==> config.mk <==
export PLATFORM = asap7
export DESIGN_NAME = terminal_ctrl
export DESIGN_NICKNAME = d
export VERILOG_FILES = /design/src/rtl/terminal_ctrl.sv
export SDC_FILE = /design/constraint.sdc
export NUM_CORES = 1
export LEC_CHECK = 0
export BUFFER_PORTS_ARGS = -buffer_cell BUFx2_ASAP7_75t_R
export CAP_MARGIN = 20
export CORE_UTILIZATION = 56
export CORNER = TC
export DETAILED_ROUTE_END_ITERATION = 8
export MAX_ROUTING_LAYER = M5
export PLACE_DENSITY = 0.78
export SYNTH_ARGS = -nofsm -noshare
export SYNTH_HDL_FRONTEND = slang
export SYNTH_SLANG_ARGS = --single-unit
==> constraint.sdc <==
# times in ps, capacitances in fF
create_clock -name clk -period 420 [get_ports clk]
set_input_delay 84 -clock clk [delete_from_list [all_inputs] [get_ports clk]]
set_output_delay 84 -clock clk [all_outputs]
set_load 2 [all_outputs]
==> src/rtl/terminal_ctrl.sv <==
// terminal_ctrl: turns a keyboard ASCII stream into character VRAM write
// strobes. Handles printable text, backspace, newline, form-feed clear,
// line clear on newline/wrap, full clear after reset and key auto-repeat.
module terminal_ctrl #(
    parameter int         ROWS          = 30,
    parameter int         COLS          = 70,
    parameter int         REPEAT_DELAY  = 25000000,
    parameter int         REPEAT_PERIOD = 2500000,
    parameter logic [2:0] FG            = 3'd7,
    parameter logic [2:0] BG            = 3'd0,
    localparam int        ROW_W         = $clog2(ROWS),
    localparam int        COL_W         = $clog2(COLS)
) (
    input  logic             clk,
    input  logic             rst,
    input  logic             in_valid,
    input  logic [7:0]       in_ascii,
    output logic             in_ready,
    output logic             we,
    output logic [ROW_W-1:0] wr_addr,
    output logic [COL_W-1:0] wc_addr,
    output logic [7:0]       w_ascii,
    output logic [2:0]       fg_color,
    output logic [2:0]       bg_color,
    output logic [ROW_W-1:0] cur_row,
    output logic [COL_W-1:0] cur_col
);

    localparam logic [ROW_W-1:0] ROW_LAST = ROW_W'(ROWS - 1);
    localparam logic [COL_W-1:0] COL_LAST = COL_W'(COLS - 1);

    typedef enum logic [1:0] {IDLE, HOLD, CLR_ROW, CLR_ALL} state_t;

    state_t           state;
    logic [7:0]       key;        // code latched at the last fresh accept
    logic [31:0]      rep_cnt;
    logic             rep_fast;   // first repeat already happened
    logic             from_rst;   // current full clear was started by reset
    logic [ROW_W-1:0] clr_r;
    logic [COL_W-1:0] clr_c;
    logic             clr_end;    // last clear write issued, leave next cycle

    logic [7:0]       acc_code;
    logic             do_acc;
    logic             a_we;
    logic [ROW_W-1:0] a_wr, a_crow, row_nxt;
    logic [COL_W-1:0] a_wc, a_ccol;
    logic [7:0]       a_dat;
    state_t           a_state;
    logic [31:0]      rep_lim;

    assign fg_color = FG;
    assign bg_color = BG;

    // Outcome of accepting acc_code at the current cursor (fresh key or repeat)
    always_comb begin
        acc_code = (state == IDLE) ? in_ascii : key;
        rep_lim  = rep_fast ? 32'(REPEAT_PERIOD) : 32'(REPEAT_DELAY);
        do_acc   = ((state == IDLE) && in_valid) ||
                   ((state == HOLD) && in_valid && (in_ascii == key) && (rep_cnt == rep_lim));
        row_nxt  = (cur_row == ROW_LAST) ? '0 : cur_row + 1'b1;
        a_we     = 1'b0;
        a_wr     = cur_row;
        a_wc     = cur_col;
        a_dat    = acc_code;
        a_crow   = cur_row;
        a_ccol   = cur_col;
        a_state  = HOLD;
        if (acc_code >= 8'h20 && acc_code <= 8'h7E) begin
            a_we = 1'b1;
            if (cur_col == COL_LAST) begin
                a_ccol  = '0;
                a_crow  = row_nxt;
                a_state = CLR_ROW;
            end else begin
                a_ccol = cur_col + 1'b1;
            end
        end else if (acc_code == 8'h0A) begin
            a_ccol  = '0;
            a_crow  = row_nxt;
            a_state = CLR_ROW;
        end else if (acc_code == 8'h08) begin
            a_dat = 8'h20;
            if (cur_col != '0) begin
                a_we   = 1'b1;
                a_ccol = cur_col - 1'b1;
                a_wc   = cur_col - 1'b1;
            end else if (cur_row != '0) begin
                a_we   = 1'b1;
                a_crow = cur_row - 1'b1;
                a_ccol = COL_LAST;
                a_wr   = cur_row - 1'b1;
                a_wc   = COL_LAST;
            end
        end else if (acc_code == 8'h0C) begin
            a_crow  = '0;
            a_ccol  = '0;
            a_state = CLR_ALL;
        end
    end

    // Control FSM with registered write port, cursor and handshake
    always_ff @(posedge clk) begin
        if (rst) begin
            state    <= CLR_ALL;
            from_rst <= 1'b1;
            in_ready <= 1'b0;
            we       <= 1'b0;
            wr_addr  <= '0;
            wc_addr  <= '0;
            w_ascii  <= '0;
            cur_row  <= '0;
            cur_col  <= '0;
            rep_cnt  <= '0;
            rep_fast <= 1'b0;
            key      <= '0;
            clr_r    <= '0;
            clr_c    <= '0;
            clr_end  <= 1'b0;
        end else begin
            we <= 1'b0;
            if (do_acc) begin
                if (state == IDLE) key <= in_ascii;
                else               rep_fast <= 1'b1;
                we       <= a_we;
                wr_addr  <= a_wr;
                wc_addr  <= a_wc;
                w_ascii  <= a_dat;
                cur_row  <= a_crow;
                cur_col  <= a_ccol;
                state    <= a_state;
                in_ready <= 1'b0;
                rep_cnt  <= '0;
                clr_r    <= '0;
                clr_c    <= '0;
                clr_end  <= 1'b0;
                from_rst <= 1'b0;
            end else begin
                case (state)
                    IDLE: ;
                    HOLD: begin
                        if (!in_valid || in_ascii != key) begin
                            state    <= IDLE;
                            in_ready <= 1'b1;
                            rep_fast <= 1'b0;
                        end else begin
                            rep_cnt <= rep_cnt + 32'd1;
                        end
                    end
                    CLR_ROW: begin
                        if (clr_end) begin
                            state   <= HOLD;
                            rep_cnt <= '0;
                        end else begin
                            we      <= 1'b1;
                            wr_addr <= cur_row;
                            wc_addr <= clr_c;
                            w_ascii <= 8'h20;
                            if (clr_c == COL_LAST) clr_end <= 1'b1;
                            else                   clr_c   <= clr_c + 1'b1;
                        end
                    end
                    CLR_ALL: begin
                        if (clr_end) begin
                            state    <= from_rst ? IDLE : HOLD;
                            in_ready <= from_rst;
                            from_rst <= 1'b0;
                            rep_cnt  <= '0;
                        end else begin
                            we      <= 1'b1;
                            wr_addr <= clr_r;
                            wc_addr <= clr_c;
                            w_ascii <= 8'h20;
                            if (clr_c == COL_LAST) begin
                                clr_c <= '0;
                                if (clr_r == ROW_LAST) clr_end <= 1'b1;
                                else                   clr_r   <= clr_r + 1'b1;
                            end else begin
                                clr_c <= clr_c + 1'b1;
                            end
                        end
                    end
                    default: state <= CLR_ALL;
                endcase
            end
        end
    end

endmodule
# Yosys cells after proc, flatten, opt, wreduce, memory -nomap -nowiden
# Cells that the tools add are included.
[totals]
reg_bits = 91
in_bits = 11
out_inout_bits = 40
word_cells = 168
[op_classes]
n_addsub = 7
n_lt_le_gt_ge = 2
n_eq_ne = 28
mux = 79
bitwise_logic = 2
reduce_logical = 35
[op_table]
columns = ["operator", "n"]
rows = [
  ["$mux 7", 17],
  ["$mux 5", 14],
  ["$mux 32", 2],
  ["$pmux 32 s2", 1],
  ["$mux 8", 7],
  ["$add 32x1->32 const B", 1],
  ["$eq 32x25->1", 1],
  ["$mux 25", 1],
  ["$eq 8x4->1 const B", 3],
  ["$mux 1", 23],
  ["$mux 2", 9],
  ["$reduce_bool 2->1", 8],
  ["$reduce_and 3->1", 5],
  ["$add 7x1->7 const B", 2],
  ["$eq 7x7->1 const B", 2],
  ["$pmux 7 s2", 1],
  ["$ne 2x2->1 const B", 6],
  ["$ne 3x3->1 const B", 4],
  ["$reduce_and 4->1", 3],
  ["$add 5x1->5 const B", 2],
  ["$eq 5x5->1 const B", 2],
  ["$pmux 5 s2", 1],
  ["$eq 8x8->1", 1],
  ["$ge 8x6->1 const B", 1],
  ["21 further kinds", 36],
]

# Depth between registers and ports, before layout
# Gate-level depths: netlist (run 1).
[depth]
depth_word = 8
mapped_depth = 11
ltp_nobuf = 8

# Worst setup path before layout (run 1)
# Ideal clock, no wire load.
[synth_path]
path_kind = "flip-flop to flip-flop"
startpoint = "register rep_cnt[17]"
endpoint = "register rep_cnt[31]"
setup_ps = 20.2
t_arrival_ps = 352.4
t_required_ps = 399.8
slack_ps = 47.5
stages_incl_launch_ff = 10
path_buffers = 1
synth_period_minus_slack_ps = 372.5
cell_sequence = "DFFHQNx1 > OR4x1 > OR2x2 > OR4x1 > OR4x1 > OR2x2 > BUFx6f > OR3x2 > OAI21x1 > AND3x2"
[synth_between]
elab_chain_cells = 4
elab_cells_between_ends = 7
cone_classes = "add/sub: 1; eq/ne: 1; mux: 2; reduce/logical: 3"
[synth_rtl]
columns = ["element", "line_no", "rtl"]
rows = [
  ["start, declared", "36", "logic [31:0] rep_cnt;"],
  ["start signal, assigned", "147", "rep_cnt <= rep_cnt + 32'd1;"],
  ["branches (longest 4 deep; another with $add 32x1->32)", "-", ""],
]
# Several ways; the timed one is not identified. The select of a mux whose other input is x is not followed.
# A chain may end at the register's enable or synchronous reset.

# Worst setup path in the final report (run 1)
[layout_path]
startpoint = "register state[0]"
endpoint = "register wr_addr[0]"
[layout_between]
elab_chain_cells = 7
elab_cells_between_ends = 24
cone_classes = "order compare: 2; eq/ne: 7; mux: 6; reduce/logical: 9"
[layout_rtl]
columns = ["element", "line_no", "rtl"]
rows = [
  ["start, declared", "34", "state_t state;"],
  ["start signal, assigned", "131", "state <= a_state;"],
  ["start signal, assigned", "165", "state <= from_rst ? IDLE : HOLD;"],
  ["branches (longest 7 deep; another with $ge 8x6->1)", "-", ""],
  ["end signal, assigned", "126", "wr_addr <= a_wr;"],
  ["end signal, assigned", "156", "wr_addr <= cur_row;"],
  ["end signal, assigned", "171", "wr_addr <= clr_r;"],
  ["end, declared", "20", "output logic [ROW_W-1:0] wr_addr,"],
]
# Several ways; the timed one is not identified.

==> results of run 1 <==
==> tightest hold or removal path, delay by kind of cell <==
kind	cells	cell delay, ps
compound gates	1	14
buf+inv	2	48
==> power breakdown <==
group | switching, uW | total [uW] | internal [uW]
Sequential | 1.36 | 257 | 256
Clock | 106 | 157 | 51.5
Combinational | 10.4 | 18.3 | 7.90
==> stage by stage <==
stage,cells,hold slack [ps],worst slack (ps)
floorplan,686,66.0,47.5
global placement,804,67.3,10.8
detailed placement,804,67.3,5.38
CTS,820,60.9,24.9
global route,820,59.3,12.9
finish,820,61.7,21.8
==> flip-flops by register name, indices dropped and copies added, names as in the netlist <==
| signal | cells |
|---|---|
| rep_cnt | 32 |
| key | 8 |
| w_ascii | 8 |
| clr_c | 7 |
| cur_col | 7 |
| wc_addr | 7 |
| clr_r | 5 |
| cur_row | 5 |
| wr_addr | 5 |
| state | 2 |
| clr_end | 1 |
| from_rst | 1 |
| in_ready | 1 |
| rep_fast | 1 |
| we | 1 |
==> area by class of cell <==
cell class,instances,area (um^2)
Timing Repair Buffer,78,6.53
Sequential cell,91,26.5
Fill cell,769,54.0
Tie cell,6,0.262
Clock inverter,7,1.04
Multi-Input combinational cell,469,48.7
Inverter,72,3.15
Tap cell,88,2.57
Clock buffer,9,0.919
==> cells in the final DEF (no fill, tap or decap), drive strengths merged, types with 11 or more instances in the layout <==
cell type / netlist / layout
OAI21: 17 / 17
BUF: 48 / 87
INV: 72 / 78
AND3: 53 / 53
AND2: 38 / 38
AO32: 11 / 11
OR2: 23 / 23
DFFHQN: 91 / 91
OA211: 33 / 33
XOR2: 16 / 16
AND4: 17 / 17
NOR2: 21 / 21
AOI21: 13 / 13
OA21: 24 / 24
AO21: 43 / 43
OR3: 47 / 47
OR4: 17 / 17
NAND2: 47 / 47
==> per-layer routing <==
| layer | vias up | wire length, um | global-route usage |
|---|---|---|---|
| M7 | - | 0 | - |
| M6 | 0 | 0 | - |
| M5 | 0 | 34 | 0.0272 |
| M4 | 41 | 184 | 0.0217 |
| M3 | 453 | 866 | 0.217 |
| M2 | 3452 | 659 | 0.260 |
| M1 | 2469 | - | - |
==> logic make-up (layout without fill, tap and decap cells) <==
kind of cell    Yosys count  in the layout  synth area share
simple gates            278            278             0.315
compound gates          165            165             0.226
buf+inv                 120            166            0.0853
flops                    91             91             0.322
xor+xnor                 26             26            0.0506
other cells               2              6           0.00106
==> Yosys cell counts, types with 16 or more instances <==
cell type | number | area [um^2]
NAND2x1 | 45 | 3.94
OR2x2 | 23 | 2.01
BUFx2 | 38 | 2.77
XOR2x2 | 16 | 2.57
NOR2x1 | 20 | 1.75
OR4x1 | 17 | 1.74
OR3x1 | 46 | 4.02
AO21x1 | 43 | 3.76
AND2x2 | 37 | 3.24
INVx1 | 72 | 3.15
OA211x2 | 33 | 3.85
OA21x2 | 24 | 2.45
DFFHQNx1 | 91 | 26.5
AND3x1 | 52 | 4.55
AND4x1 | 16 | 1.63
OAI21x1 | 17 | 1.98
==> path summary, 6_finish.rpt <==
check,startpoint,endpoint,slack [ps],cells past startpoint
setup / recovery,state[0],wr_addr[0],22,10
hold / removal,rst,wc_addr[0],62,3
setup reg to reg,state[0],wr_addr[0],22,10
hold reg to reg,w_ascii[4],w_ascii[4],66,2
==> impl_metrics.ini, run 1 <==
[pwr]
power_uw = 432
irDropWorstVdd_mv = 1.67
cellPowerDensity_mw_per_mm2 = 4820
p_leak_uw = 0.0934

[global_routing]
grt_overflow = 0
grtUsageTotal = 0.141
grt_pass1_wl_um = 2800
grt_max_degree = 26
first_global_vias = 5822

[worst_setup_path]
crit_path_start_kind = flop
critPathRequiredTime_ps = 473
max_stage_delay_ps = 69
endpoint_kind = flop
crit_family = simple AND/OR/NAND/NOR gates
crit_type = reg -> reg
cpMaxStageDelayCell = DFFHQNx1
crit_path_frequent_cell = BUFx6f
arrival_ps = 451
cp_cell_sequence = BUFx6f > INVx1 > AND2x2 > AND3x1 > AND4x2 > NOR2x2 > BUFx6f > OR4x1 > OA211x2 > AOI21x1
path_buf_inv = 3
crit_fanout = 18

[route]
first_pass_iters = 4
drt_iter0_drc = 189
ant_nets = 0
finalWirelength_um = 1740
drc = 0
num_vias = 6415
viasPerCell = 7.82
wl_per_cell_um = 2.13

[final_layout]
nNetsFinal = 738
fin_area_um2 = 89.7
antenna_cells = 0
drive_above_1_share = 0.347
fin_util = 0.624
area_growth_pct = 8.92

[synth]
ys_seq_area_frac = 0.322
synth.distinct_cells = 46
ys.flop_type = DFFHQNx1
synth_warnings = 1
synth_cells = 682
syn-mean-instance-area_um2 = 0.121
async_flop_share = 0
ys_seq_elements = 91
syn_area_um2 = 82.4

[sta]
worst_pin_slew_ps = 107
period_needed_ps = 398
clock_skew_ps = 5.94
fmax_mhz = 2510
min_period_over_period = 0.948
maxSlewViolCount = 0
relSlewSlack = 0.665
hold_viol_final = 0
setup_tns_ps = 0
setup_violations = 0
rsz0062_at_grt = false

[cts]
clockBufferDepth = 2
htreeDepth = 3
clkTransAtPathRegs_ps = 32
postCtsSetupBuffers = 0
cts_root_buf = BUFx4
cts_resized = 0
cts_hold_buf = 0
cts_tree = done
clk_latency_ps = 69
clock_sinks = 91
cts_buffers = 9

[place]
routabilityCongestion = 0.655
dpl_cell_area_um2 = 87.8
io_buffers = 44
place_hpwl_um = 1320

[min_path]
hold_path_class = in -> reg

[floorplan]
placementRows = 44
dieWidth_um = 14.1
start_util = 0.573
die_area_um2 = 200
ios = 51
coreArea_um2 = 144
die_h_um = 14.1

[run_status]
status = complete, no violations

[run]
cap_viol_max_count = 0
Power figures use the tool's default switching activity.
==> inputs of run 2 (changes only) <==
==> constraint.sdc (replaced) <==
# times in ps, capacitances in fF
create_clock -name clk -period 420 [get_ports clk]
set_input_delay 42 -clock clk [delete_from_list [all_inputs] [get_ports clk]]
set_output_delay 42 -clock clk [all_outputs]
set_load 2 [all_outputs]
==> run 2 against run 1 <==
Against the previous run: critical endpoint is now cur_row[2]; clock-buffer cell count up 2; highest routed layer unchanged; largest cell class unchanged; flip-flop and latch count unchanged; non-clock buffer count down 13; largest power group unchanged; cell area down 1.1%; wire length up 0.29%; via count down 1.4%; setup slack worse by 9.3 ps.
==> impl_metrics.ini, run 2 (synthesis results as in run 1) <==
[worst_setup_path]
r2r_start = rep_cnt[26]
r2r_end = cur_row[2]
crit_fanout = 17
endpoint_kind = flop
crit_path_start_kind = flop
cp_cell_sequence = AND4x1 > AND5x1 > AND5x1 > AND4x2 > OR2x2 > AND3x1 > OA21x2 > OA21x2
r2r_cells = 8
crit_type = reg -> reg
critPathRequiredTime_ps = 476
r2r_slack_ps = 13
max_stage_delay_ps = 67
arrival_ps = 464
cpMaxStageDelayCell = DFFHQNx1

[cts]
clockBufferDepth = 2
cts_hold_buf = 0
cts_root_buf = BUFx4
clk_latency_ps = 68
postCtsSetupBuffers = 0
clkTransAtPathRegs_ps = 29
cts_tree = done
cts_resized = 0
clock_sinks = 91
htreeDepth = 3
cts_buffers = 9

[global_routing]
grt_max_degree = 33
first_global_vias = 5881
grt_pass1_wl_um = 2820
grtUsageTotal = 0.142
grt_overflow = 0

[final_layout]
top_regs = rep_cnt (32), key (8), w_ascii (8)
fin_util = 0.618
layout_commonest_cell = DFFHQNx1
antenna_cells = 0
multi_input_area_um2 = 48.8
drive_above_1_share = 0.336
nNetsFinal = 726
largest-register = rep_cnt
area_growth_pct = 7.75
seqCellArea_um2 = 26.5
largest_reg_flops = 32
final_cell_mix = 91 x DFFHQNx1, 72 x INVx1, 52 x AND3x1
fillers = 794

[sta]
whs_ps = 19.9
rsz0062_at_grt = false
fmax_mhz = 2450
hold_viol_final = 0
clock_skew_ps = 5.16
setup_violations = 0
min_period_over_period = 0.970
maxSlewViolCount = 0
relSlewSlack = 0.639
period_needed_ps = 407
setup_tns_ps = 0
worst_pin_slew_ps = 116

[route]
drt_iter0_drc = 245
finalWirelength_um = 1750
ant_nets = 0
drc = 0
wl_per_cell_um = 2.16
first_pass_iters = 4
num_vias = 6327
viasPerCell = 7.83

[pwr]
combPwrFrac = 0.039
p_sw_frac = 0.240
p_leak_uw = 0.0911
p_seq_frac = 0.571
cellInternalPower_uw = 342
p_sw_uw = 108
irDropWorstVdd_mv = 1.68
pwr-share-clk = 0.390
cellPowerDensity_mw_per_mm2 = 5070

[floorplan]
die_h_um = 14.1
placementRows = 44
dieWidth_um = 14.1
coreArea_um2 = 144
ios = 51
die_area_um2 = 200
start_util = 0.573

[min_path]
hold_depth = 3
hold_start = in_ascii[6]
whs_endpoint = key[6]
hold_path_class = in -> reg

[run_status]
status = complete, no violations

[place]
place_hpwl_um = 1290
io_buffers = 44
routabilityCongestion = 0.650

[run]
cap_viol_max_count = 0
[run 2: cell types whose count changed in the layout (fill, tap and decap cells not counted), sizes merged]
cell,delta
OA21,+1
BUF,-11
INV,-2
[run 2: worst max-delay path by stage]
stage | depth (start not counted) | startpoint | slack, ps | endpoint
2_1_floorplan | 9 | rep_cnt[17] | 47 | rep_cnt[31]
3_3_place_gp | 8 | rep_cnt[26] | 20 | rep_cnt[27]
3_5_place_dp | 8 | rep_cnt[26] | 14 | rep_cnt[30]
4_1_cts | 8 | rep_cnt[26] | 11 | rep_cnt[27]
5_1_grt | 8 | rep_cnt[26] | 6 | cur_row[2]
6_report | 8 | rep_cnt[26] | 13 | cur_row[2]
[run 2: power groups by stage]
stage / Combinational, uW / Sequential [uW] / Clock [uW]
CTS: 17.0 / 257 / 178
finish: 17.4 / 257 / 176
detailed placement: 16.9 / 268 / 0
global placement: 16.7 / 268 / 0
global route: 18.2 / 257 / 185
floorplan: 13.6 / 268 / 0
[run 2: layout make-up]
type / instances / share of cell area
clock buffers: 11 / 0.0176
well taps: 88 / 0.0289
tie cells: 6 / 0.00296
flip-flops and latches: 91 / 0.299
multi-input cells: 470 / 0.550
inverters: 72 / 0.0355
clock inverters: 5 / 0.00788
repair buffers: 65 / 0.0581
[run 2: metrics by stage]
stage | total power, uW | instance area [um^2] | instances | worst slack, ps
floorplan | 282 | 82.6 | 686 | 47.5
finish | 450 | 88.8 | 808 | 12.5
detailed placement | 285 | 86.4 | 791 | 13.6
CTS | 452 | 88.7 | 807 | 11.4
global placement | 285 | 86.4 | 791 | 19.8
global route | 461 | 88.8 | 808 | 6.22
[run 2: metal layers]
metal	vias up	wire length [um]	track usage
M5	0	40	0.0300
M1	2447	-	-
M3	429	851	0.216
M2	3408	684	0.262
M7	-	0	-
M6	0	0	-
M4	43	173	0.0223
[run 2: worst max-delay path: cells and delay by family (launching register included)]
family           cells  cell delay (ps)
AND/OR/NAND/NOR      6              277
flip-flops           1               67
AO/OA/AOI/OAI        2               48
==> inputs of run 3 (changes only) <==
PLACE_DENSITY = 0.82   (was 0.78)
==> run 3 against run 2 <==
Against the previous run: final cell count up 0.12%; worst hold slack worse by 1.3 ps; core utilization down 0.25 points; sequential power about the same; combinational power about the same; clock power down 9%; die area unchanged; power down 3.5%; critical path type unchanged; non-clock buffer count up 2; via count up 0.27%; highest routed layer unchanged; flip-flop and latch count unchanged; setup slack better by 1.5 ps.
==> impl_metrics.ini, run 3 (synthesis results as in run 1) <==
[min_path]
hold_path_class = in -> reg
whs_endpoint = key[6]
hold_start = in_ascii[6]
hold_depth = 3

[worst_setup_path]
r2r_start = rep_cnt[26]
r2r_cells = 9
arrival_ps = 470
crit_path_start_kind = flop
crit_fanout = 18
r2r_end = rep_cnt[6]
endpoint_kind = flop
critPathRequiredTime_ps = 484
crit_type = reg -> reg
r2r_slack_ps = 14

[route]
first_pass_iters = 4
drc = 0
viasPerCell = 7.84
finalWirelength_um = 1710
num_vias = 6344
drt_iter0_drc = 150
dr_wl_m3_um = 843
wl_per_cell_um = 2.11
wl_m4_um = 170
ant_nets = 0
wl_m2_um = 655

[pwr]
cellInternalPower_uw = 331
p_sw_uw = 104
irDropWorstVdd_mv = 1.82
p_seq_frac = 0.592
combPwrFrac = 0.040
p_leak_uw = 0.0910
power_uw = 435
cellPowerDensity_mw_per_mm2 = 4910
pwr-share-clk = 0.369
p_sw_frac = 0.238

[floorplan]
die_h_um = 14.1
placementRows = 44
start_util = 0.573
coreArea_um2 = 144
ios = 51
dieWidth_um = 14.1
die_area_um2 = 200

[place]
placed_cells = 793
pre_cts_ws_ps = 20.4
io_buffers = 44
routabilityCongestion = 0.619
place_hpwl_um = 1270

[global_routing]
grtUsageTotal = 0.137
grt_max_degree = 33
first_global_vias = 5640
grt_overflow = 0
grt_pass1_wl_um = 2700

[sta]
setup_tns_ps = 0
min_period_over_period = 0.967
period_needed_ps = 406
fin_ws_ps = 14.0
worst_pin_slew_ps = 109
fmax_mhz = 2460
hold_viol_final = 0
clock_skew_ps = 4.54
setup_violations = 0
rsz0062_at_grt = false
relSlewSlack = 0.659
whs_ps = 18.6
maxSlewViolCount = 0

[cts]
clkTransAtPathRegs_ps = 28
clk_latency_ps = 67
clock_sinks = 91
postCtsSetupBuffers = 0
cts_resized = 0
cts_root_buf = BUFx4
cts_tree = done
clockBufferDepth = 2
cts_buffers = 9
cts_hold_buf = 0
htreeDepth = 3

[run_status]
status = complete, no violations

[run]
cap_viol_max_count = 0

[final_layout]
final_cells = 809
layout_commonest_cell = DFFHQNx1
top_regs = rep_cnt (32), key (8), w_ascii (8)
final_cell_mix = 91 x DFFHQNx1, 71 x INVx1, 52 x AND3x1
antenna_cells = 0
fillers = 724
largest-register = rep_cnt
nNetsFinal = 727
drive_above_1_share = 0.338
area_growth_pct = 7.31
largest_reg_flops = 32
run 3: cell types whose count changed in the layout (fill, tap and decap cells not counted), sizes merged:
cell and delta:
CKINVDC -1, OA21 -1, BUF +3
run 3: power by group through the flow:
| stage | sequential [uW] | clock [uW] | combinational (uW) |
|---|---|---|---|
| floorplan | 268 | 0 | 13.6 |
| global placement | 268 | 0 | 16.9 |
| detailed placement | 268 | 0 | 17.0 |
| CTS | 257 | 161 | 17.1 |
| global route | 257 | 171 | 17.9 |
| finish | 257 | 160 | 17.2 |
run 3: final cells by class:
class	instances	area [um^2]	share of cell area
clock buffer	12	1.44	0.0163
clock inverter	4	0.365	0.00412
inverter	72	3.16	0.0358
multi-input combinational	469	48.7	0.551
sequential	91	26.5	0.300
tap	88	2.57	0.0290
tie	6	0.262	0.00297
timing repair buffer	67	5.34	0.0604
run 3: layer usage:
metal / GRT usage / part of all wire
M7: - / 0
M6: - / 0
M5: 0.0285 / 0.021
M4: 0.0198 / 0.10
M3: 0.208 / 0.49
M2: 0.253 / 0.38
run 3: how the worst max path moves through the flow:
stage	from	to	slack, ps	depth (start not counted)
6_report	rep_cnt[26]	rep_cnt[6]	14	9
3_5_place_dp	state[0]	cur_row[2]	20	9
5_1_grt	rep_cnt[26]	rep_cnt[6]	5	9
4_1_cts	state[0]	wr_addr[0]	17	10
3_3_place_gp	rep_cnt[26]	cur_row[2]	27	8
2_1_floorplan	rep_cnt[17]	rep_cnt[31]	47	9
run 3: stage by stage:
step / area (um^2) / utilization
after floorplan: 82.6 / -
final: 88.4 / 0.615
after detailed placement: 86.6 / 0.603
after global routing: 88.4 / 0.615
after global placement: 86.6 / 0.603
after CTS: 88.4 / 0.615
run 3: critical path, stage by stage, from the launching register on:
cell and delay, ps:
DFFHQNx1 67, AND4x1 34, AND5x1 43, AND5x1 47
AND4x2 47, NOR2x2 16, AND2x4 32, OA21x2 39
BUFx3 39, AND2x2 29
